### src/rtl/hit_judge_if.sv
// Game-side bundle for hit_judge: mole position, raw buttons, control and judged results.
interface hit_judge_if #(
  parameter int unsigned SCORE_W = 10
);
  logic               enable;
  logic               score_clr;
  logic [3:0]         mole_pos;
  logic [7:0]         btn_raw;
  logic               hit_pulse;
  logic               miss_pulse;
  logic [3:0]         disp_pos;
  logic [SCORE_W-1:0] score;

  modport master (
    output enable, score_clr, mole_pos, btn_raw,
    input  hit_pulse, miss_pulse, disp_pos, score
  );

  modport slave (
    input  enable, score_clr, mole_pos, btn_raw,
    output hit_pulse, miss_pulse, disp_pos, score
  );
endinterface

### src/rtl/hit_judge.sv
// Debounces hole buttons, judges presses against the current mole, keeps a saturating score.
// Optional MISS_PENALTY_EN: each miss also decrements the score, saturating at zero.
module hit_judge #(
  parameter int unsigned TICK_DIV    = 1000,
  parameter int unsigned DEBOUNCE_MS = 5,
  parameter int unsigned SCORE_W     = 10
) (
  input logic        clk_1mhz,
  input logic        rst,
  hit_judge_if.slave bus
);

  localparam int unsigned TickW = (TICK_DIV > 1) ? $clog2(TICK_DIV) : 1;
  localparam int unsigned DbW   = $clog2(DEBOUNCE_MS + 1);
  localparam logic [TickW-1:0]   TickLast = TickW'(TICK_DIV - 1);
  localparam logic [DbW-1:0]     DbLast   = DbW'(DEBOUNCE_MS - 1);
  localparam logic [SCORE_W-1:0] ScoreMax = '1;

  typedef enum logic [1:0] {StIdle, StArmed, StLocked} state_e;

  logic [7:0]         sync1_q, sync2_q;
  logic [TickW-1:0]   tick_cnt_q;
  logic               tick;
  logic [DbW-1:0]     db_cnt_q [8];
  logic [DbW-1:0]     db_cnt_d [8];
  logic [7:0]         stable_q, stable_d, press_q;
  logic [3:0]         mole_prev_q, mole_eff;
  logic               mole_valid, mole_changed;
  logic [7:0]         hole_mask;
  state_e             state_q, state_eff, state_d;
  logic               hit, miss;
  logic               hit_q, miss_q;
  logic [3:0]         disp_q;
  logic [SCORE_W-1:0] score_q;

  assign tick = (tick_cnt_q == TickLast);

  always_comb begin
    stable_d = stable_q;
    db_cnt_d = db_cnt_q;
    if (tick) begin
      for (int i = 0; i < 8; i++) begin
        if (sync2_q[i] != stable_q[i]) begin
          if (db_cnt_q[i] == DbLast) begin
            stable_d[i] = sync2_q[i];
            db_cnt_d[i] = '0;
          end else begin
            db_cnt_d[i] = db_cnt_q[i] + 1'b1;
          end
        end else begin
          db_cnt_d[i] = '0;
        end
      end
    end
  end

  always_ff @(posedge clk_1mhz or posedge rst) begin
    if (rst) begin
      sync1_q    <= '0;
      sync2_q    <= '0;
      tick_cnt_q <= '0;
      stable_q   <= '0;
      press_q    <= '0;
      for (int i = 0; i < 8; i++) db_cnt_q[i] <= '0;
    end else begin
      sync1_q    <= bus.btn_raw;
      sync2_q    <= sync1_q;
      tick_cnt_q <= tick ? '0 : tick_cnt_q + 1'b1;
      stable_q   <= stable_d;
      press_q    <= stable_d & ~stable_q;
      db_cnt_q   <= db_cnt_d;
    end
  end

  assign mole_valid   = (bus.mole_pos != 4'd0) && (bus.mole_pos <= 4'd8);
  assign mole_eff     = mole_valid ? bus.mole_pos : 4'd0;
  assign mole_changed = (mole_eff != mole_prev_q);
  assign hole_mask    = mole_valid ? (8'd1 << (mole_eff - 4'd1)) : 8'd0;

  // A mole change re-arms in the same cycle, so a coincident press is judged on the new mole.
  always_comb begin
    state_eff = state_q;
    if (mole_changed || (state_q == StIdle)) state_eff = mole_valid ? StArmed : StIdle;
    hit     = bus.enable && (state_eff == StArmed) && |(press_q & hole_mask);
    miss    = bus.enable && !hit && |press_q;
    state_d = !bus.enable ? StIdle : (hit ? StLocked : state_eff);
  end

  always_ff @(posedge clk_1mhz or posedge rst) begin
    if (rst) begin
      state_q     <= StIdle;
      mole_prev_q <= '0;
      hit_q       <= 1'b0;
      miss_q      <= 1'b0;
      disp_q      <= '0;
      score_q     <= '0;
    end else begin
      state_q     <= state_d;
      mole_prev_q <= mole_eff;
      hit_q       <= hit;
      miss_q      <= miss;
      disp_q      <= ((state_d == StLocked) || !bus.enable) ? 4'd0 : mole_eff;
      if (bus.score_clr) begin
        score_q <= '0;
      end else if (hit && (score_q != ScoreMax)) begin
        score_q <= score_q + 1'b1;
      end
`ifdef MISS_PENALTY_EN
      else if (miss && (score_q != '0)) begin
        score_q <= score_q - 1'b1;
      end
`else
`endif
    end
  end

  assign bus.hit_pulse  = hit_q;
  assign bus.miss_pulse = miss_q;
  assign bus.disp_pos   = disp_q;
  assign bus.score      = score_q;

endmodule
### src/flat_wrapper.sv
// flat-port wrapper written by rule: the top's interface ports become plain ports
module hit_judge_flat 
#(
  parameter int unsigned TICK_DIV    = 1000,
  parameter int unsigned DEBOUNCE_MS = 5,
  parameter int unsigned SCORE_W     = 10
)
  (clk_1mhz, rst, bus_enable, bus_score_clr, bus_mole_pos, bus_btn_raw, bus_hit_pulse, bus_miss_pulse, bus_disp_pos, bus_score);
  hit_judge_if #(.SCORE_W(SCORE_W)) bus_i ();
  input logic clk_1mhz;
  input logic rst;
  input wire logic [$bits(bus_i.enable)-1:0] bus_enable;
  input wire logic [$bits(bus_i.score_clr)-1:0] bus_score_clr;
  input wire logic [$bits(bus_i.mole_pos)-1:0] bus_mole_pos;
  input wire logic [$bits(bus_i.btn_raw)-1:0] bus_btn_raw;
  output wire logic [$bits(bus_i.hit_pulse)-1:0] bus_hit_pulse;
  output wire logic [$bits(bus_i.miss_pulse)-1:0] bus_miss_pulse;
  output wire logic [$bits(bus_i.disp_pos)-1:0] bus_disp_pos;
  output wire logic [$bits(bus_i.score)-1:0] bus_score;
  assign bus_i.enable = bus_enable;
  assign bus_i.score_clr = bus_score_clr;
  assign bus_i.mole_pos = bus_mole_pos;
  assign bus_i.btn_raw = bus_btn_raw;
  assign bus_hit_pulse = bus_i.hit_pulse;
  assign bus_miss_pulse = bus_i.miss_pulse;
  assign bus_disp_pos = bus_i.disp_pos;
  assign bus_score = bus_i.score;
  hit_judge #(.TICK_DIV(TICK_DIV), .DEBOUNCE_MS(DEBOUNCE_MS), .SCORE_W(SCORE_W)) u_core (.clk_1mhz(clk_1mhz), .rst(rst), .bus(bus_i));
endmodule
### config.mk
export PLATFORM = asap7
export DESIGN_NAME = hit_judge_flat
export DESIGN_NICKNAME = d
export VERILOG_FILES = /design/src/rtl/hit_judge_if.sv /design/src/rtl/hit_judge.sv /design/src/flat_wrapper.sv
export SDC_FILE = /design/constraint.sdc
export NUM_CORES = 1
export LEC_CHECK = 0
export BUFFER_PORTS_ARGS = -buffer_cell BUFx2_ASAP7_75t_R
export CORE_ASPECT_RATIO = 1.1
export CORE_MARGIN = 1
export CORE_UTILIZATION = 28
export CORNER = TC
export CTS_BUF_LIST = BUFx4_ASAP7_75t_R
export CTS_CLUSTER_SIZE = 14
export DETAILED_ROUTE_END_ITERATION = 12
export PLACE_DENSITY = 0.41
export SETUP_SLACK_MARGIN = 10.0
export SLEW_MARGIN = 15
export SYNTH_ARGS = -nofsm -noshare
export SYNTH_HDL_FRONTEND = slang
export SYNTH_SLANG_ARGS = --single-unit
### constraint.sdc
# times in ps, capacitances in fF
create_clock -name clk_1mhz -period 380 [get_ports clk_1mhz]
set_input_delay 19 -clock clk_1mhz [delete_from_list [all_inputs] [get_ports clk_1mhz]]
set_output_delay 19 -clock clk_1mhz [all_outputs]
set_load 5 [all_outputs]
### asap7_excerpts/config.mk
# From asap7/config.mk (excerpt)
# A value set with ?= is a default, which the design's own settings replace.
export DONT_USE_CELLS          = *x1p*_ASAP7* *xp*_ASAP7*
export DONT_USE_CELLS          += SDF* ICG*
export IO_PLACER_H             ?= M4
export IO_PLACER_V             ?= M5
export MIN_ROUTING_LAYER       ?= M2
export MIN_CLK_ROUTING_LAYER   ?= M4
export MAX_ROUTING_LAYER       ?= M7
### asap7_excerpts/tech.lef
# From asap7/lef/asap7_tech_1x_201209.lef (excerpt)
LAYER M1
  TYPE ROUTING ;
  DIRECTION VERTICAL ;
  PITCH 0.036 ;
  WIDTH 0.018 ;
END M1
LAYER M2
  TYPE ROUTING ;
  DIRECTION HORIZONTAL ;
  WIDTH 0.018 ;
  PITCH 0.045 0.036 ;
END M2
LAYER M3
  TYPE ROUTING ;
  DIRECTION VERTICAL ;
  PITCH 0.036 ;
  WIDTH 0.018 ;
END M3
LAYER M4
  TYPE ROUTING ;
  DIRECTION HORIZONTAL ;
  PITCH 0.048 ;
  WIDTH 0.024 ;
END M4
LAYER M5
  TYPE ROUTING ;
  DIRECTION VERTICAL ;
  PITCH 0.048 ;
  WIDTH 0.024 ;
END M5
LAYER M6
  TYPE ROUTING ;
  DIRECTION HORIZONTAL ;
  PITCH 0.064 ;
  WIDTH 0.032 ;
END M6
LAYER M7
  TYPE ROUTING ;
  DIRECTION VERTICAL ;
  PITCH 0.064 ;
  WIDTH 0.032 ;
  TYPE ROUTING ;
  DIRECTION VERTICAL ;
END M7
# From asap7/lef/asap7sc7p5t_28_R_1x_220121a.lef (excerpt)
SITE asap7sc7p5t
  CLASS CORE ;
  SIZE 0.054 BY 0.270 ;
END asap7sc7p5t
### asap7_excerpts/setRC.tcl
# From asap7/setRC.tcl (excerpt)
# kohm/um and fF/um, for estimates until the routed wires are extracted.
set_layer_rc -layer M2 -resistance 4.62311E-02 -capacitance 1.84542E-01
set_layer_rc -layer M3 -resistance 3.63251E-02 -capacitance 1.53955E-01
set_layer_rc -layer M4 -resistance 2.03083E-02 -capacitance 1.89434E-01
set_layer_rc -layer M5 -resistance 1.93005E-02 -capacitance 1.71593E-01
set_layer_rc -layer M6 -resistance 1.18619E-02 -capacitance 1.76146E-01
set_layer_rc -layer M7 -resistance 1.25311E-02 -capacitance 1.47030E-01
set_wire_rc -signal -resistance 3.23151E-02 -capacitance 1.73323E-01
set_wire_rc -clock -resistance 5.13971E-02 -capacitance 1.44549E-01
### asap7_excerpts/cells.lib
/* An excerpt, not the whole library; the values are those that the flow read. It holds, for a
   selection of cell families, the type with the most total area after synthesis of the first run.
   Some cells of the worst setup path after layout of the first run are included. Some of that
   path's arcs have their delay table, in full. Where several tables fit an arc's edges, the slowest
   sets its delay; tables that set no delay on this path are left out. All files have the units and
   conditions of the first. Other cells, attributes and tables are omitted. */
/* asap7/lib/NLDM/asap7sc7p5t_AO_RVT_TT_nldm_211120.lib.gz */
library (asap7sc7p5t_AO_RVT_TT_nldm_211120) {
  delay_model : table_lookup;
  capacitive_load_unit (1,ff);
  leakage_power_unit : "1pW";
  time_unit : "1ps";
  voltage_unit : "1V";
  nom_temperature : 25;
  nom_voltage : 0.7;
  operating_conditions (PVT_0P7V_25C) {
    process : 1;
    temperature : 25;
    voltage : 0.7;
  }
  lu_table_template (delay_template_7x7_x1) {
    variable_1 : input_net_transition;
    variable_2 : total_output_net_capacitance;
  }
  cell (AO21x1_ASAP7_75t_R) {
    area : 0.08748;
    leakage_power () {
      value : 121.333;
    }
    pin (Y) {
      direction : output;
      function : "(A1 * A2) + (B)";
      max_capacitance : 46.08;
    }
    pin (A1) {
      direction : input;
      capacitance : 0.556025;
    }
    pin (A2) {
      direction : input;
      capacitance : 0.57002;
    }
    pin (B) {
      direction : input;
      capacitance : 0.570737;
    }
  }
  cell (AOI21x1_ASAP7_75t_R) {
    area : 0.11664;
    pin (Y) {
      direction : output;
      function : "(!A1 * !B) + (!A2 * !B)";
      max_capacitance : 23.04;
      timing () {
        related_pin : "B";
        timing_sense : negative_unate;
        timing_type : combinational;
        when : "(A1 * !A2)";
        cell_rise (delay_template_7x7_x1) {
          index_1 ("5, 10, 20, 40, 80, 160, 320");
          index_2 ("0.36, 0.72, 1.44, 2.88, 5.76, 11.52, 23.04");
          values ( \
            "8.80199, 10.2761, 13.1697, 18.8431, 30.0584, 52.3643, 96.8933", \
            "10.3047, 11.7541, 14.7002, 20.4118, 31.6265, 53.9589, 98.4339", \
            "13.0771, 14.8806, 17.9231, 23.5692, 34.8207, 57.2122, 101.641", \
            "16.8376, 19.17, 23.2923, 30.0869, 41.5055, 63.7484, 108.211", \
            "21.7051, 24.8988, 30.3837, 39.5375, 54.1464, 77.5279, 121.396", \
            "28.1571, 32.4026, 39.7459, 52.1511, 71.3536, 102.296, 149.052", \
            "36.7224, 42.3474, 52.0501, 68.4358, 94.4841, 135.466, 197.9" \
          );
        }
      }
    }
    pin (A1) {
      direction : input;
      capacitance : 1.11252;
    }
    pin (A2) {
      direction : input;
      capacitance : 0.963289;
    }
    pin (B) {
      direction : input;
      capacitance : 1.13437;
    }
  }
}
/* asap7/lib/NLDM/asap7sc7p5t_INVBUF_RVT_TT_nldm_220122.lib.gz */
library (asap7sc7p5t_INVBUF_RVT_TT_nldm_211120) {
  cell (INVx1_ASAP7_75t_R) {
    area : 0.04374;
    leakage_power () {
      value : 51.1588;
    }
    pin (Y) {
      direction : output;
      function : "!A";
      max_capacitance : 46.08;
    }
    pin (A) {
      direction : input;
      capacitance : 0.619928;
    }
  }
}
/* asap7/lib/NLDM/asap7sc7p5t_SEQ_RVT_TT_nldm_220123.lib */
library (asap7sc7p5t_SEQ_RVT_TT_nldm_220123) {
  cell (DFFASRHQNx1_ASAP7_75t_R) {
    area : 0.37908;
    leakage_power () {
      value : 288.555;
    }
    pin (QN) {
      direction : output;
      function : "IQN";
      max_capacitance : 46.08;
    }
    pin (CLK) {
      direction : input;
      capacitance : 0.462899;
    }
    pin (D) {
      direction : input;
      capacitance : 0.561679;
    }
    pin (RESETN) {
      direction : input;
      capacitance : 0.73979;
    }
    pin (SETN) {
      direction : input;
      capacitance : 1.07945;
    }
    ff (IQN,IQNN) {
      clear : "!SETN";
      clocked_on : "CLK";
      next_state : "!D";
      preset : "!RESETN";
    }
  }
}
/* asap7/lib/NLDM/asap7sc7p5t_SIMPLE_RVT_TT_nldm_211120.lib.gz */
library (asap7sc7p5t_SIMPLE_RVT_TT_nldm_211120) {
  lu_table_template (delay_template_7x7_x1) {
    variable_1 : input_net_transition;
    variable_2 : total_output_net_capacitance;
  }
  cell (AND3x4_ASAP7_75t_R) {
    area : 0.20412;
    pin (Y) {
      direction : output;
      function : "(A * B * C)";
      max_capacitance : 184.32;
      timing () {
        related_pin : "B";
        timing_sense : positive_unate;
        timing_type : combinational;
        cell_rise (delay_template_7x7_x1) {
          index_1 ("5, 10, 20, 40, 80, 160, 320");
          index_2 ("2.88, 5.76, 11.52, 23.04, 46.08, 92.16, 184.32");
          values ( \
            "27.1181, 31.3445, 38.3602, 50.7369, 74.115, 120.103, 211.839", \
            "28.5552, 32.7843, 39.8008, 52.1652, 75.5293, 121.538, 213.28", \
            "31.0746, 35.2876, 42.3055, 54.6614, 78.0385, 124.051, 215.795", \
            "35.4894, 39.7182, 46.8363, 59.2206, 82.595, 128.612, 220.356", \
            "42.2205, 46.5761, 53.7814, 66.362, 89.8634, 135.897, 227.635", \
            "51.0958, 55.6631, 63.0183, 75.6778, 99.3147, 145.704, 237.468", \
            "61.4104, 66.4864, 74.2626, 87.1422, 110.814, 156.856, 248.871" \
          );
        }
      }
    }
    pin (A) {
      direction : input;
      capacitance : 0.994911;
    }
    pin (B) {
      direction : input;
      capacitance : 0.952843;
    }
    pin (C) {
      direction : input;
      capacitance : 0.984791;
    }
  }
  cell (AND4x1_ASAP7_75t_R) {
    area : 0.10206;
    leakage_power () {
      value : 92.1278;
    }
    pin (Y) {
      direction : output;
      function : "(A * B * C * D)";
      max_capacitance : 46.08;
    }
    pin (A) {
      direction : input;
      capacitance : 0.59462;
    }
    pin (B) {
      direction : input;
      capacitance : 0.552521;
    }
    pin (C) {
      direction : input;
      capacitance : 0.549304;
    }
    pin (D) {
      direction : input;
      capacitance : 0.567779;
    }
  }
  cell (NOR2x1_ASAP7_75t_R) {
    area : 0.08748;
    pin (Y) {
      direction : output;
      function : "(!A * !B)";
      max_capacitance : 46.08;
      timing () {
        related_pin : "B";
        timing_sense : negative_unate;
        timing_type : combinational;
        cell_rise (delay_template_7x7_x1) {
          index_1 ("5, 10, 20, 40, 80, 160, 320");
          index_2 ("0.72, 1.44, 2.88, 5.76, 11.52, 23.04, 46.08");
          values ( \
            "8.21993, 11.1629, 16.8677, 28.0452, 50.4656, 95.2178, 184.709", \
            "9.71345, 12.7294, 18.3724, 29.6078, 52.0548, 96.8005, 186.4", \
            "12.2779, 15.8252, 21.623, 32.8967, 55.2697, 99.886, 189.438", \
            "15.6756, 20.4139, 27.8606, 39.4473, 61.8779, 106.531, 195.971", \
            "19.9003, 26.358, 36.3008, 51.8688, 75.5422, 120.47, 208.914", \
            "25.2662, 33.8815, 47.4124, 68.0857, 99.8104, 147.629, 237.408", \
            "31.9081, 43.0836, 61.2083, 89.1961, 132.093, 195.567, 292.277" \
          );
        }
      }
    }
    pin (A) {
      direction : input;
      capacitance : 1.00136;
    }
    pin (B) {
      direction : input;
      capacitance : 1.01718;
    }
  }
  cell (XOR2x2_ASAP7_75t_R) {
    area : 0.16038;
    leakage_power () {
      value : 239.295;
    }
    pin (Y) {
      direction : output;
      function : "(A * !B) + (!A * B)";
      max_capacitance : 92.16;
    }
    pin (A) {
      direction : input;
      capacitance : 0.920837;
    }
    pin (B) {
      direction : input;
      capacitance : 0.972031;
    }
  }
}
* Word level (Yosys, flattened, before mapping)
Index checks and enable logic that the tools add are counted.
** Word-level totals
- Bits in registers :: 88
- Latch bits :: 0
- RAM bits :: 0
- Memory bits (read-only) :: 0
- Word-level logic and storage cells :: 114
- Memories :: 0
** Cells by class
- Add/sub/neg operators :: 11
- Multiply operators :: 0
- Div/mod/pow operators :: 0
- Magnitude comparators :: 1
- Eq/ne operators :: 21
- Shift operators :: 1
- Mux-type cells :: 43
- Bitwise operators :: 3
- Reductions and logical operators :: 15
** Operators with widths (count)
- two-way mux 3 bit :: 16
- two-way mux 10 bit :: 3
- adder 3 x 1 -> 3 bit (second input constant) :: 8
- == test 3 bit (second input constant) :: 8
- adder 10 x 1 -> 10 bit (second input constant) :: 2
- two-way mux 1 bit :: 17
- bitwise AND 8 bit :: 2
- two-way mux 8 bit :: 2
- OR reduction 8 bit :: 2
- == test 10 bit (second input constant) :: 1
- != test 10 bit (second input constant) :: 1
- two-way mux 4 bit :: 2
- != test 1 bit :: 8
- inverter 8 bit :: 1
- left shift 1 x 4 -> 8 bit (first input constant) :: 1
- logical AND 1 bit :: 6
- two-way mux 2 bit :: 3
- <= comparator 4 bit (second input constant) :: 1
- != test 4 bit :: 1
- nonzero test 4 bit :: 1
- subtractor 4 x 1 -> 4 bit (second input constant) :: 1
- == test 2 x 1 -> 1 bit (second input constant) :: 1
- == test 2 bit (second input constant) :: 1
- zero test 1 bit :: 2
- 3 further kinds :: 4

* Logic depth before layout (Yosys ltp)
Gate-level depths: netlist of the first run.
- Word-level depth :: 14
- Gate-level depth with buffers :: 10

* Worst setup path after synthesis of the first run
Ideal clock, no wire load.
- Kind :: register -> register
- From :: reg u_core.tick_cnt_q[0]
- To :: reg u_core.stable_q[0]
- Library setup time :: 24.7 ps
- Arrival :: 317.3 ps
- Required time :: 355.3 ps
- Setup slack :: 38.0 ps
- Stages on the path, launching flop included :: 9
- Buffers on the path :: 1
- Path through :: DFFASRHQNx1 > OR3x1 > OR5x1 > NOR2x1 > AND3x4 > BUFx3 > AND4x1 > NOR2x1 > AOI21x1
** On the way
- Longest elaborated chain between the ends :: 2
** RTL lines
- start, declared :: line hit_judge.sv:22 : logic [TickW-1:0] tick_cnt_q;
- start signal, assigned :: line hit_judge.sv:68 : tick_cnt_q <= tick ? '0 : tick_cnt_q + 1'b1;
- == test 10 bit :: line hit_judge.sv:36 : assign tick = (tick_cnt_q == TickLast);
- two-way mux 8 bit :: line hit_judge.sv:41 : if (tick) begin
- end signal, assigned :: line hit_judge.sv:69 : stable_q <= stable_d;
- end, declared :: line hit_judge.sv:26 : logic [7:0] stable_q, stable_d, press_q;
No other way between the ends.
A chain may end at the register's enable or synchronous reset.

* Worst setup path in the final report of the first run
- From :: reg u_core.tick_cnt_q[1]
- To :: reg u_core.stable_q[0]
Same word-level chain as after synthesis.

* The excerpt's cells in the synthesized netlist of the first run
** Cells by type
- DFFASRHQNx1 :: count 88, area 33.359 um^2
- INVx1 :: count 78, area 3.412 um^2
- AO21x1 :: count 38, area 3.324 um^2
- AND4x1 :: count 31, area 3.164 um^2
- XOR2x2 :: count 18, area 2.887 um^2
- AOI21x1 :: count 9, area 1.050 um^2
- NOR2x1 :: count 10, area 0.875 um^2
- AND3x4 :: count 1, area 0.204 um^2
- other types (28) :: count 131, area 13.457 um^2
- all cells :: count 404, area 61.732 um^2

* Cell delays on the worst setup path of the routed design of the first run
With extracted wires. A load is pins plus wire; the timer also models wire resistance, so a delay can differ from the table's value at that load.
** Launch
- Kind :: register -> register
- Clock arrival at the launching flip-flop :: 64.6 ps
** Arc by arc
- DFFASRHQNx1 :: arc CLK->QN, edge in and out rise->fall, input wire delay 0.0 ps, input slew 26.7 ps, fanout 3, output load 2.71 fF, arc delay 73.0 ps, arrival at the output 137.6 ps
- OR3x1 :: arc B->Y, edge in and out fall->fall, input wire delay 0.2 ps, input slew 37.3 ps, fanout 5, output load 3.85 fF, arc delay 47.8 ps, arrival at the output 185.5 ps
- OR5x1 :: arc E->Y, edge in and out fall->fall, input wire delay 0.3 ps, input slew 34.1 ps, fanout 2, output load 1.67 fF, arc delay 56.4 ps, arrival at the output 242.2 ps
- NOR2x1 :: arc B->Y, edge in and out fall->rise, input wire delay 0.1 ps, input slew 23.6 ps, fanout 3, output load 3.73 fF, arc delay 26.0 ps, arrival at the output 268.3 ps
- AND3x4 :: arc B->Y, edge in and out rise->rise, input wire delay 0.1 ps, input slew 40.0 ps, fanout 17, output load 14.13 fF, arc delay 47.0 ps, arrival at the output 315.5 ps
- AND4x1 :: arc D->Y, edge in and out rise->rise, input wire delay 4.9 ps, input slew 46.0 ps, fanout 3, output load 2.95 fF, arc delay 46.7 ps, arrival at the output 367.1 ps
- NOR2x1 :: arc B->Y, edge in and out rise->fall, input wire delay 0.2 ps, input slew 34.6 ps, fanout 1, output load 1.25 fF, arc delay 17.2 ps, arrival at the output 384.5 ps
- AOI21x1 :: arc B->Y, edge in and out fall->rise, input wire delay 0.1 ps, input slew 17.5 ps, fanout 1, output load 0.73 fF, arc delay 14.1 ps, arrival at the output 398.7 ps
** At the end point
- Arrival :: 398.8 ps
- Required time :: 427.0 ps
- Setup slack :: 28.2 ps

==> flow_results.xml, run 1 <==
<?xml version="1.0" encoding="UTF-8"?>
<metrics>
  <group name="status">
    <metric name="outcome" unit="">finished, final reports clean</metric>
  </group>
  <group name="timing">
    <metric name="rsz0062_at_grt" unit="">no</metric>
    <metric name="setup_tns_final" unit="ps">0</metric>
    <metric name="hold_violations" unit="">0</metric>
    <metric name="final.period_utilization" unit="%">92.6</metric>
    <metric name="final_max_slew_viol_count" unit="">0</metric>
    <metric name="finClkSkew" unit="ps">4.87</metric>
    <metric name="max_slew.worst_pin.slew" unit="ps">205</metric>
    <metric name="finalCriticalPeriod" unit="ps">352</metric>
    <metric name="timing.final.setup_violations" unit="">0</metric>
    <metric name="pnr_worst_setup_slack" unit="ps">28.2</metric>
    <metric name="max_freq" unit="GHz">2.84</metric>
    <metric name="max_slew_margin" unit="%">35.9</metric>
  </group>
  <group name="synthesis">
    <metric name="synth_cell_types" unit="">36</metric>
    <metric name="synth.yosys.seq_area_share" unit="%">54.0</metric>
    <metric name="synth_seq_cells" unit="">88</metric>
    <metric name="fraction_of_registers_with_async_set_or_reset_after_synthesis" unit="%">100</metric>
    <metric name="synth_simple_gate_area_share" unit="%">18.6</metric>
    <metric name="syn-instance-count" unit="">404</metric>
    <metric name="synth-adder-area-share" unit="%">0</metric>
    <metric name="synth_area" unit="um2">61.7</metric>
    <metric name="combinational_family_with_the_most_area_after_synthesis" unit="">simple AND/OR/NAND/NOR gates</metric>
    <metric name="synth_top_flop_cell" unit="">DFFASRHQNx1_ASAP7_75t_R</metric>
    <metric name="yosysWarnings" unit="">1</metric>
    <metric name="synth.avg_cell_area" unit="um2">0.153</metric>
    <metric name="synth_xor_area_share" unit="%">5.74</metric>
    <metric name="synth-compound-area-share" unit="%">13.9</metric>
  </group>
  <group name="final_layout">
    <metric name="n_fill_cell" unit="">1073</metric>
    <metric name="drive_gt1_share" unit="%">26.7</metric>
    <metric name="synthToLayoutAreaGrowth" unit="%">22.1</metric>
    <metric name="finalNetCount" unit="">591</metric>
    <metric name="n_antenna_cell" unit="">0</metric>
    <metric name="design_area" unit="um2">75.4</metric>
    <metric name="layout.cells.non_filler" unit="">694</metric>
  </group>
  <group name="clock_tree">
    <metric name="cts-root-buf" unit="">BUFx4_ASAP7_75t_R</metric>
    <metric name="cts_inserted_buffers" unit="">9</metric>
    <metric name="clock_sinks" unit="">88</metric>
    <metric name="cts_buffer_depth" unit="">2</metric>
    <metric name="h_tree_lvl_count" unit="">3</metric>
    <metric name="cts_resized" unit="">0</metric>
    <metric name="clk_pin_slew" unit="ps">28</metric>
    <metric name="clkLatencyLatePin" unit="ps">66</metric>
    <metric name="cts_tree" unit="">done</metric>
  </group>
  <group name="setup_path">
    <metric name="crit_path_start" unit="">u_core.tick_cnt_q[1]</metric>
    <metric name="worstPathArrival" unit="ps">399</metric>
    <metric name="worst_r2r_endpoint" unit="">u_core.stable_q[0]</metric>
    <metric name="timing.critical_path.to_type" unit="">register</metric>
    <metric name="crit_type" unit="">register to register</metric>
    <metric name="ff_to_ff_setup_slack" unit="ps">28</metric>
    <metric name="reg2reg_from" unit="">u_core.tick_cnt_q[1]</metric>
    <metric name="worstPathRequired" unit="ps">427</metric>
    <metric name="critical_path.startpoint_type" unit="">register</metric>
    <metric name="rr_worst_depth" unit="">7</metric>
    <metric name="path_max_fanout" unit="">17</metric>
  </group>
  <group name="place">
    <metric name="port-buffer-count" unit="">31</metric>
    <metric name="final_hpwl_from_detailed_placement" unit="um">701</metric>
    <metric name="post-place-cells" unit="">629</metric>
    <metric name="place.gp.congestion" unit="">0.539</metric>
    <metric name="placement.setup.worst_slack" unit="ps">23.0</metric>
    <metric name="placement.cell_area" unit="um2">70.4</metric>
  </group>
  <group name="global_route">
    <metric name="globalRouteOverflowTotal" unit="">0</metric>
    <metric name="grt_pass1_vias" unit="">3821</metric>
    <metric name="grt_max_degree" unit="">60</metric>
    <metric name="grt_first_pass_wirelength" unit="mm">1.76</metric>
    <metric name="track_usage" unit="%">4.77</metric>
  </group>
  <group name="floorplanning">
    <metric name="dieWidth" unit="um">16.2</metric>
    <metric name="core-area" unit="um2">217</metric>
    <metric name="rows" unit="">57</metric>
    <metric name="start_util" unit="%">28.5</metric>
    <metric name="ioPinCount" unit="">32</metric>
    <metric name="die_h" unit="um">17.6</metric>
    <metric name="die_area" unit="um2">284</metric>
  </group>
  <group name="power_and_ir_drop">
    <metric name="vdd_drop_max" unit="mV">1.32</metric>
    <metric name="power.density_cell_area" unit="nW/um2">4800</metric>
    <metric name="leakage" unit="uW">0.0506</metric>
    <metric name="post-layout-total-power" unit="uW">362</metric>
  </group>
  <group name="run">
    <metric name="maxCapViolCount" unit="">0</metric>
  </group>
  <group name="routing">
    <metric name="avgViaCountPerCell" unit="">5.92</metric>
    <metric name="drt_wl_total" unit="mm">1.09</metric>
    <metric name="detail_route.iter0.violations" unit="">111</metric>
    <metric name="post_detailed_route_wirelength_per_cell" unit="um">1.57</metric>
    <metric name="router_iterations_before_antenna_repair" unit="">3</metric>
    <metric name="drc_errors" unit="">0</metric>
    <metric name="dr_total_vias" unit="">4107</metric>
    <metric name="antenna_left" unit="">0</metric>
  </group>
  <group name="min_path">
    <metric name="timing.hold.worst.class" unit="">input pin to register</metric>
    <metric name="worstHoldPathCells" unit="">4</metric>
    <metric name="holdCritStartpoint" unit="">bus_score_clr</metric>
    <metric name="whs_endpoint" unit="">u_core.bus.score[3]</metric>
  </group>
</metrics>
Yosys cell counts (all sizes together) (3+ instances only):
master | n | area share, %
OR2 | 3 | 0.43
AO21 | 38 | 5.4
AO22 | 7 | 1.5
NAND3 | 3 | 0.78
NOR2 | 10 | 1.4
AND4 | 31 | 5.1
INV | 80 | 5.7
AND2 | 9 | 1.3
XNOR2 | 4 | 1.1
OR4 | 5 | 0.85
NAND2 | 17 | 2.4
AOI21 | 9 | 1.7
AND3 | 31 | 4.6
XOR2 | 18 | 4.7
OA21 | 14 | 2.3
OR3 | 6 | 0.85
BUF | 11 | 2.0
OAI21 | 8 | 1.5
DFFASRHQN | 88 | 54
how the worst max path moves through the flow:
stage / end / slack, ps / depth (start not counted)
after CTS: u_core.stable_q[0] / 22 / 7
final: u_core.stable_q[0] / 28 / 7
after floorplan: u_core.stable_q[0] / 38 / 8
after global placement: u_core.stable_q[6] / 26 / 7
after detailed placement: u_core.stable_q[0] / 23 / 7
after global routing: u_core.stable_q[0] / 17 / 7
critical path, cell delays in order (launching register included):
cell	delay [ps]
DFFASRHQNx1_ASAP7_75t_R	73
OR3x1_ASAP7_75t_R	48
OR5x1_ASAP7_75t_R	56
NOR2x1_ASAP7_75t_R	26
AND3x4_ASAP7_75t_R	47
AND4x1_ASAP7_75t_R	47
NOR2x1_ASAP7_75t_R	17
AOI21x1_ASAP7_75t_R	14
timing repair:
item | 4_1_cts | 5_1_grt
endpoints found under the setup margin | 0 | 2
hold buffers | 47 | 1
endpoints found under the hold margin | 59 | 1
setup buffers | 0 | 0
report_power, final:
| part | internal (uW) | switching [uW] |
|---|---|---|
| Clock | 48.9 | 97.3 |
| Sequential | 169 | 2.96 |
| Combinational | 17.2 | 25.7 |
layout make-up:
cell class | instances | area (um2) | area share, %
timing repair buffer | 83 | 6.23 | 8.26
tap | 114 | 3.32 | 4.41
clock inverter | 7 | 0.467 | 0.619
inverter | 80 | 3.57 | 4.74
sequential | 88 | 33.4 | 44.3
clock buffer | 9 | 0.919 | 1.22
multi-input combinational | 225 | 23.7 | 31.4
tie | 88 | 3.85 | 5.11
routing by layer:
layer / vias to the layer above / share of wire (%) / wire length (um) / GRT usage, %
M1: 1600 / - / - / -
M2: 2369 / 42 / 459 / 10.6
M3: 110 / 51 / 556 / 9.76
M4: 28 / 4.2 / 46 / 1.19
M5: 0 / 2.7 / 30 / 1.81
M6: 0 / 0 / 0 / 0
M7: - / 0 / 0 / 0
metrics by stage:
| step | util [%] | hold slack (ps) |
|---|---|---|
| after detailed placement | 32.5 | 24.5 |
| after global routing | 34.8 | 3.03 |
| after global placement | 32.5 | 24.4 |
| final | 34.8 | 6.59 |
| after floorplan | - | 8.62 |
| after CTS | 34.7 | 2.47 |
cells in the final DEF, fill, tap and decap left out, types with 2 or more instances in the layout:
cell type / count
AND3x2_ASAP7_75t_R: 2
BUFx3_ASAP7_75t_R: 3
AOI21x1_ASAP7_75t_R: 9
BUFx4_ASAP7_75t_R: 9
XOR2x2_ASAP7_75t_R: 18
NAND2x1_ASAP7_75t_R: 17
AO21x1_ASAP7_75t_R: 38
OA21x2_ASAP7_75t_R: 14
AND3x1_ASAP7_75t_R: 29
OR2x2_ASAP7_75t_R: 3
OAI21x1_ASAP7_75t_R: 8
OA211x2_ASAP7_75t_R: 2
OR3x1_ASAP7_75t_R: 6
NOR2x1_ASAP7_75t_R: 10
BUFx2_ASAP7_75t_R: 79
XNOR2x2_ASAP7_75t_R: 3
AO221x1_ASAP7_75t_R: 2
AO22x1_ASAP7_75t_R: 7
NAND3x1_ASAP7_75t_R: 3
AND4x1_ASAP7_75t_R: 31
AND2x2_ASAP7_75t_R: 9
AO32x1_ASAP7_75t_R: 2
TIEHIx1_ASAP7_75t_R: 88
DFFASRHQNx1_ASAP7_75t_R: 88
INVx3_ASAP7_75t_R: 3
OR4x1_ASAP7_75t_R: 4
INVx1_ASAP7_75t_R: 77
INVx2_ASAP7_75t_R: 6
AND5x1_ASAP7_75t_R: 2
flip-flops by register name, summed over array words and instances (netlist names):
signal                 cells
u_core.db_cnt_q           24
u_core.bus.score          10
u_core.tick_cnt_q         10
u_core.press_q             8
u_core.stable_q            8
u_core.sync1_q             8
u_core.sync2_q             8
u_core.bus.disp_pos        4
u_core.mole_prev_q         4
u_core.state_q             2
u_core.bus.hit_pulse       1
u_core.bus.miss_pulse      1
logic make-up after synthesis:
| group | after synthesis |
|---|---|
| simple gates | 119 |
| buf+inv | 91 |
| flops | 88 |
| compound gates | 83 |
| xor+xnor | 22 |
| other cells | 1 |
(Power assumes the default switching activity.)
==> inputs of run 2 (changes only) <==
--- a/config.mk
+++ b/config.mk
@@ -7,10 +7,10 @@
 export LEC_CHECK = 0
 export BUFFER_PORTS_ARGS = -buffer_cell BUFx2_ASAP7_75t_R
 export CORE_ASPECT_RATIO = 1.1
-export CORE_MARGIN = 1
+export CORE_MARGIN = 1.5
 export CORE_UTILIZATION = 28
 export CORNER = TC
-export CTS_BUF_LIST = BUFx4_ASAP7_75t_R
+export CTS_BUF_LIST = BUFx16f_ASAP7_75t_R
 export CTS_CLUSTER_SIZE = 14
 export DETAILED_ROUTE_END_ITERATION = 12
 export PLACE_DENSITY = 0.41
==> run 2 against run 1 <==
Combinational power decreased by 11%. Highest routed layer unchanged. Critical endpoint is now u_core.stable_q[1]. Critical path depth unchanged. Largest cell class unchanged. Die area increased by 12%. Power increased by 36%. Clock skew decreased by 1.1 ps. Clock-buffer cell count unchanged. Sequential share of layout area increased by 0.11 points. Clock power increased by 91%.
==> flow_results.xml, run 2 (synthesized netlist as in run 1, its figures left out) <==
<?xml version="1.0" encoding="UTF-8"?>
<metrics>
  <group name="status">
    <metric name="outcome" unit="">finished, final reports clean</metric>
  </group>
  <group name="timing">
    <metric name="hold_violations" unit="">0</metric>
    <metric name="max_freq" unit="GHz">2.83</metric>
    <metric name="finClkSkew" unit="ps">3.76</metric>
    <metric name="max_slew.worst_pin.slew" unit="ps">182</metric>
    <metric name="final_max_slew_viol_count" unit="">0</metric>
    <metric name="timing.final.setup_violations" unit="">0</metric>
    <metric name="setup_tns_final" unit="ps">0</metric>
    <metric name="max_slew_margin" unit="%">43.1</metric>
    <metric name="final.period_utilization" unit="%">93.1</metric>
    <metric name="rsz0062_at_grt" unit="">no</metric>
    <metric name="finalCriticalPeriod" unit="ps">354</metric>
  </group>
  <group name="place">
    <metric name="placement.cell_area" unit="um2">70.5</metric>
    <metric name="port-buffer-count" unit="">31</metric>
    <metric name="place.gp.congestion" unit="">0.544</metric>
    <metric name="final_hpwl_from_detailed_placement" unit="um">742</metric>
  </group>
  <group name="floorplanning">
    <metric name="start_util" unit="%">28.5</metric>
    <metric name="die_h" unit="um">18.6</metric>
    <metric name="rows" unit="">57</metric>
    <metric name="core-area" unit="um2">217</metric>
    <metric name="die_area" unit="um2">319</metric>
    <metric name="dieWidth" unit="um">17.2</metric>
    <metric name="ioPinCount" unit="">32</metric>
  </group>
  <group name="routing">
    <metric name="dr_total_vias" unit="">3935</metric>
    <metric name="drc_errors" unit="">0</metric>
    <metric name="avgViaCountPerCell" unit="">5.90</metric>
    <metric name="post_detailed_route_wirelength_per_cell" unit="um">1.60</metric>
    <metric name="drt_wl_total" unit="mm">1.07</metric>
    <metric name="router_iterations_before_antenna_repair" unit="">4</metric>
    <metric name="detail_route.iter0.violations" unit="">65</metric>
    <metric name="antenna_left" unit="">0</metric>
  </group>
  <group name="run">
    <metric name="maxCapViolCount" unit="">0</metric>
  </group>
  <group name="global_route">
    <metric name="track_usage" unit="%">4.20</metric>
    <metric name="grt_first_pass_wirelength" unit="mm">1.76</metric>
    <metric name="grt_max_degree" unit="">54</metric>
    <metric name="globalRouteOverflowTotal" unit="">0</metric>
    <metric name="grt_pass1_vias" unit="">3667</metric>
  </group>
  <group name="final_layout">
    <metric name="n_antenna_cell" unit="">0</metric>
    <metric name="largest-register" unit="">u_core.db_cnt_q</metric>
    <metric name="most-common-layout-cells" unit="">DFFASRHQNx1_ASAP7_75t_R, TIEHIx1_ASAP7_75t_R, INVx1_ASAP7_75t_R</metric>
    <metric name="finalNetCount" unit="">564</metric>
    <metric name="post-route-util" unit="%">34.7</metric>
    <metric name="design_area" unit="um2">75.2</metric>
    <metric name="synthToLayoutAreaGrowth" unit="%">21.8</metric>
    <metric name="largest_register_ffs" unit="">24</metric>
    <metric name="drive_gt1_share" unit="%">22.4</metric>
  </group>
  <group name="power_and_ir_drop">
    <metric name="power.density_cell_area" unit="nW/um2">6540</metric>
    <metric name="vdd_drop_max" unit="mV">2.50</metric>
    <metric name="power.switching_fraction" unit="%">28.3</metric>
    <metric name="share_seq_of_total_power" unit="%">35.6</metric>
    <metric name="p_int" unit="uW">352</metric>
    <metric name="part_of_the_total_power_dissipated_in_combinational_logic" unit="%">7.7</metric>
    <metric name="leakage" unit="uW">0.0519</metric>
    <metric name="p_sw" unit="uW">139</metric>
    <metric name="clkPwrFrac" unit="%">56.7</metric>
  </group>
  <group name="setup_path">
    <metric name="worstPathRequired" unit="ps">408</metric>
    <metric name="ff_to_ff_setup_slack" unit="ps">26</metric>
    <metric name="worst_path_buf_inv" unit="">0</metric>
    <metric name="critical-path-top-cell-by-count" unit="">NOR2x1_ASAP7_75t_R</metric>
    <metric name="worstPathArrival" unit="ps">381</metric>
    <metric name="timing.critical_path.cells" unit="">OR3x1 &gt; OR5x1 &gt; NOR2x1 &gt; AND3x4 &gt; AND4x1 &gt; NOR2x1 &gt; AOI21x1</metric>
    <metric name="timing.critical_path.max_delay_family" unit="">simple AND/OR/NAND/NOR gates</metric>
    <metric name="crit_path_top_delay_cell" unit="">DFFASRHQNx1_ASAP7_75t_R</metric>
    <metric name="critical_path.startpoint_type" unit="">register</metric>
    <metric name="timing.critical_path.to_type" unit="">register</metric>
    <metric name="crit_type" unit="">register to register</metric>
    <metric name="delay_of_the_slowest_critical_path_stage" unit="ps">72</metric>
    <metric name="path_max_fanout" unit="">34</metric>
  </group>
  <group name="clock_tree">
    <metric name="h_tree_lvl_count" unit="">3</metric>
    <metric name="cts_tree" unit="">done</metric>
    <metric name="clock_sinks" unit="">88</metric>
    <metric name="cts_buffer_depth" unit="">2</metric>
    <metric name="cts-root-buf" unit="">BUFx16f_ASAP7_75t_R</metric>
    <metric name="clkLatencyLatePin" unit="ps">48</metric>
    <metric name="clk_pin_slew" unit="ps">12</metric>
    <metric name="cts_inserted_buffers" unit="">9</metric>
  </group>
  <group name="min_path">
    <metric name="timing.hold.worst.class" unit="">input pin to register</metric>
  </group>
</metrics>
-- run 2: cell count changes in the layout (fill, tap and decap cells not counted), moves of 3 or more --
cell,previous run,this run
INVx1_ASAP7_75t_R,77,81
BUFx3_ASAP7_75t_R,3,6
INVx2_ASAP7_75t_R,6,3
BUFx2_ASAP7_75t_R,79,51
BUFx16f_ASAP7_75t_R,0,9
BUFx4_ASAP7_75t_R,9,0
-- run 2: power groups by stage --
| stage | clock, uW | sequential (uW) | combinational [uW] |
|---|---|---|---|
| after floorplan | 0 | 178 | 28.9 |
| after CTS | 286 | 175 | 38.1 |
| after global placement | 0 | 178 | 34.7 |
| final | 279 | 175 | 38.0 |
| after global routing | 295 | 175 | 40.9 |
| after detailed placement | 0 | 178 | 34.8 |
-- run 2: worst paths after layout --
path                                      startpoint                   end  cells after the start
worst min register to register     u_core.sync1_q[1]     u_core.sync2_q[1]                      1
worst max-delay path            u_core.tick_cnt_q[0]    u_core.stable_q[1]                      7
worst min-delay path                  bus_btn_raw[7]     u_core.sync1_q[7]                      3
worst max register to register  u_core.tick_cnt_q[0]    u_core.stable_q[1]                      7
max in group asynchronous                        rst   u_core.db_cnt_q[11]                      4
min in group asynchronous                        rst  u_core.tick_cnt_q[1]                      3
-- run 2: what timing repair did --
item,4_1_cts,5_1_grt
hold buffers,19,1
setup buffers,0,0
endpoints found under the hold margin,15,2
gates resized for setup,0,0
-- run 2: area by class of cell --
type	instances	area [um2]
Clock inverter	7	0.394
Multi-Input combinational cell	224	23.6
Fill cell	1060	142
Tie cell	88	3.85
Tap cell	114	3.32
Timing Repair Buffer	57	4.24
Sequential cell	88	33.4
Inverter	80	3.57
Clock buffer	9	2.89
-- run 2: tightest hold or removal path: cells and delay by family --
family   cells  cell delay (ps)
buf+inv      3               49
-- run 2: layer usage --
layer / up-vias / global-route usage, % / wire length (um)
M6: 0 / 0 / 0
M5: 0 / 1.72 / 32
M7: - / 0 / 0
M3: 85 / 8.63 / 546
M2: 2282 / 9.06 / 450
M4: 24 / 1.06 / 37
M1: 1544 / - / -
-- run 2: per-stage QoR --
| stage | power [uW] | cells | worst slack (ps) | hold slack, ps |
|---|---|---|---|---|
| after floorplan | 207 | 491 | 38.0 | 8.62 |
| after global placement | 213 | 631 | 34.8 | 24.4 |
| after detailed placement | 213 | 631 | 26.9 | 24.5 |
| after CTS | 500 | 666 | 31.1 | 3.17 |
| after global routing | 510 | 667 | 15.3 | 4.48 |
| final | 491 | 667 | 26.3 | 5.98 |
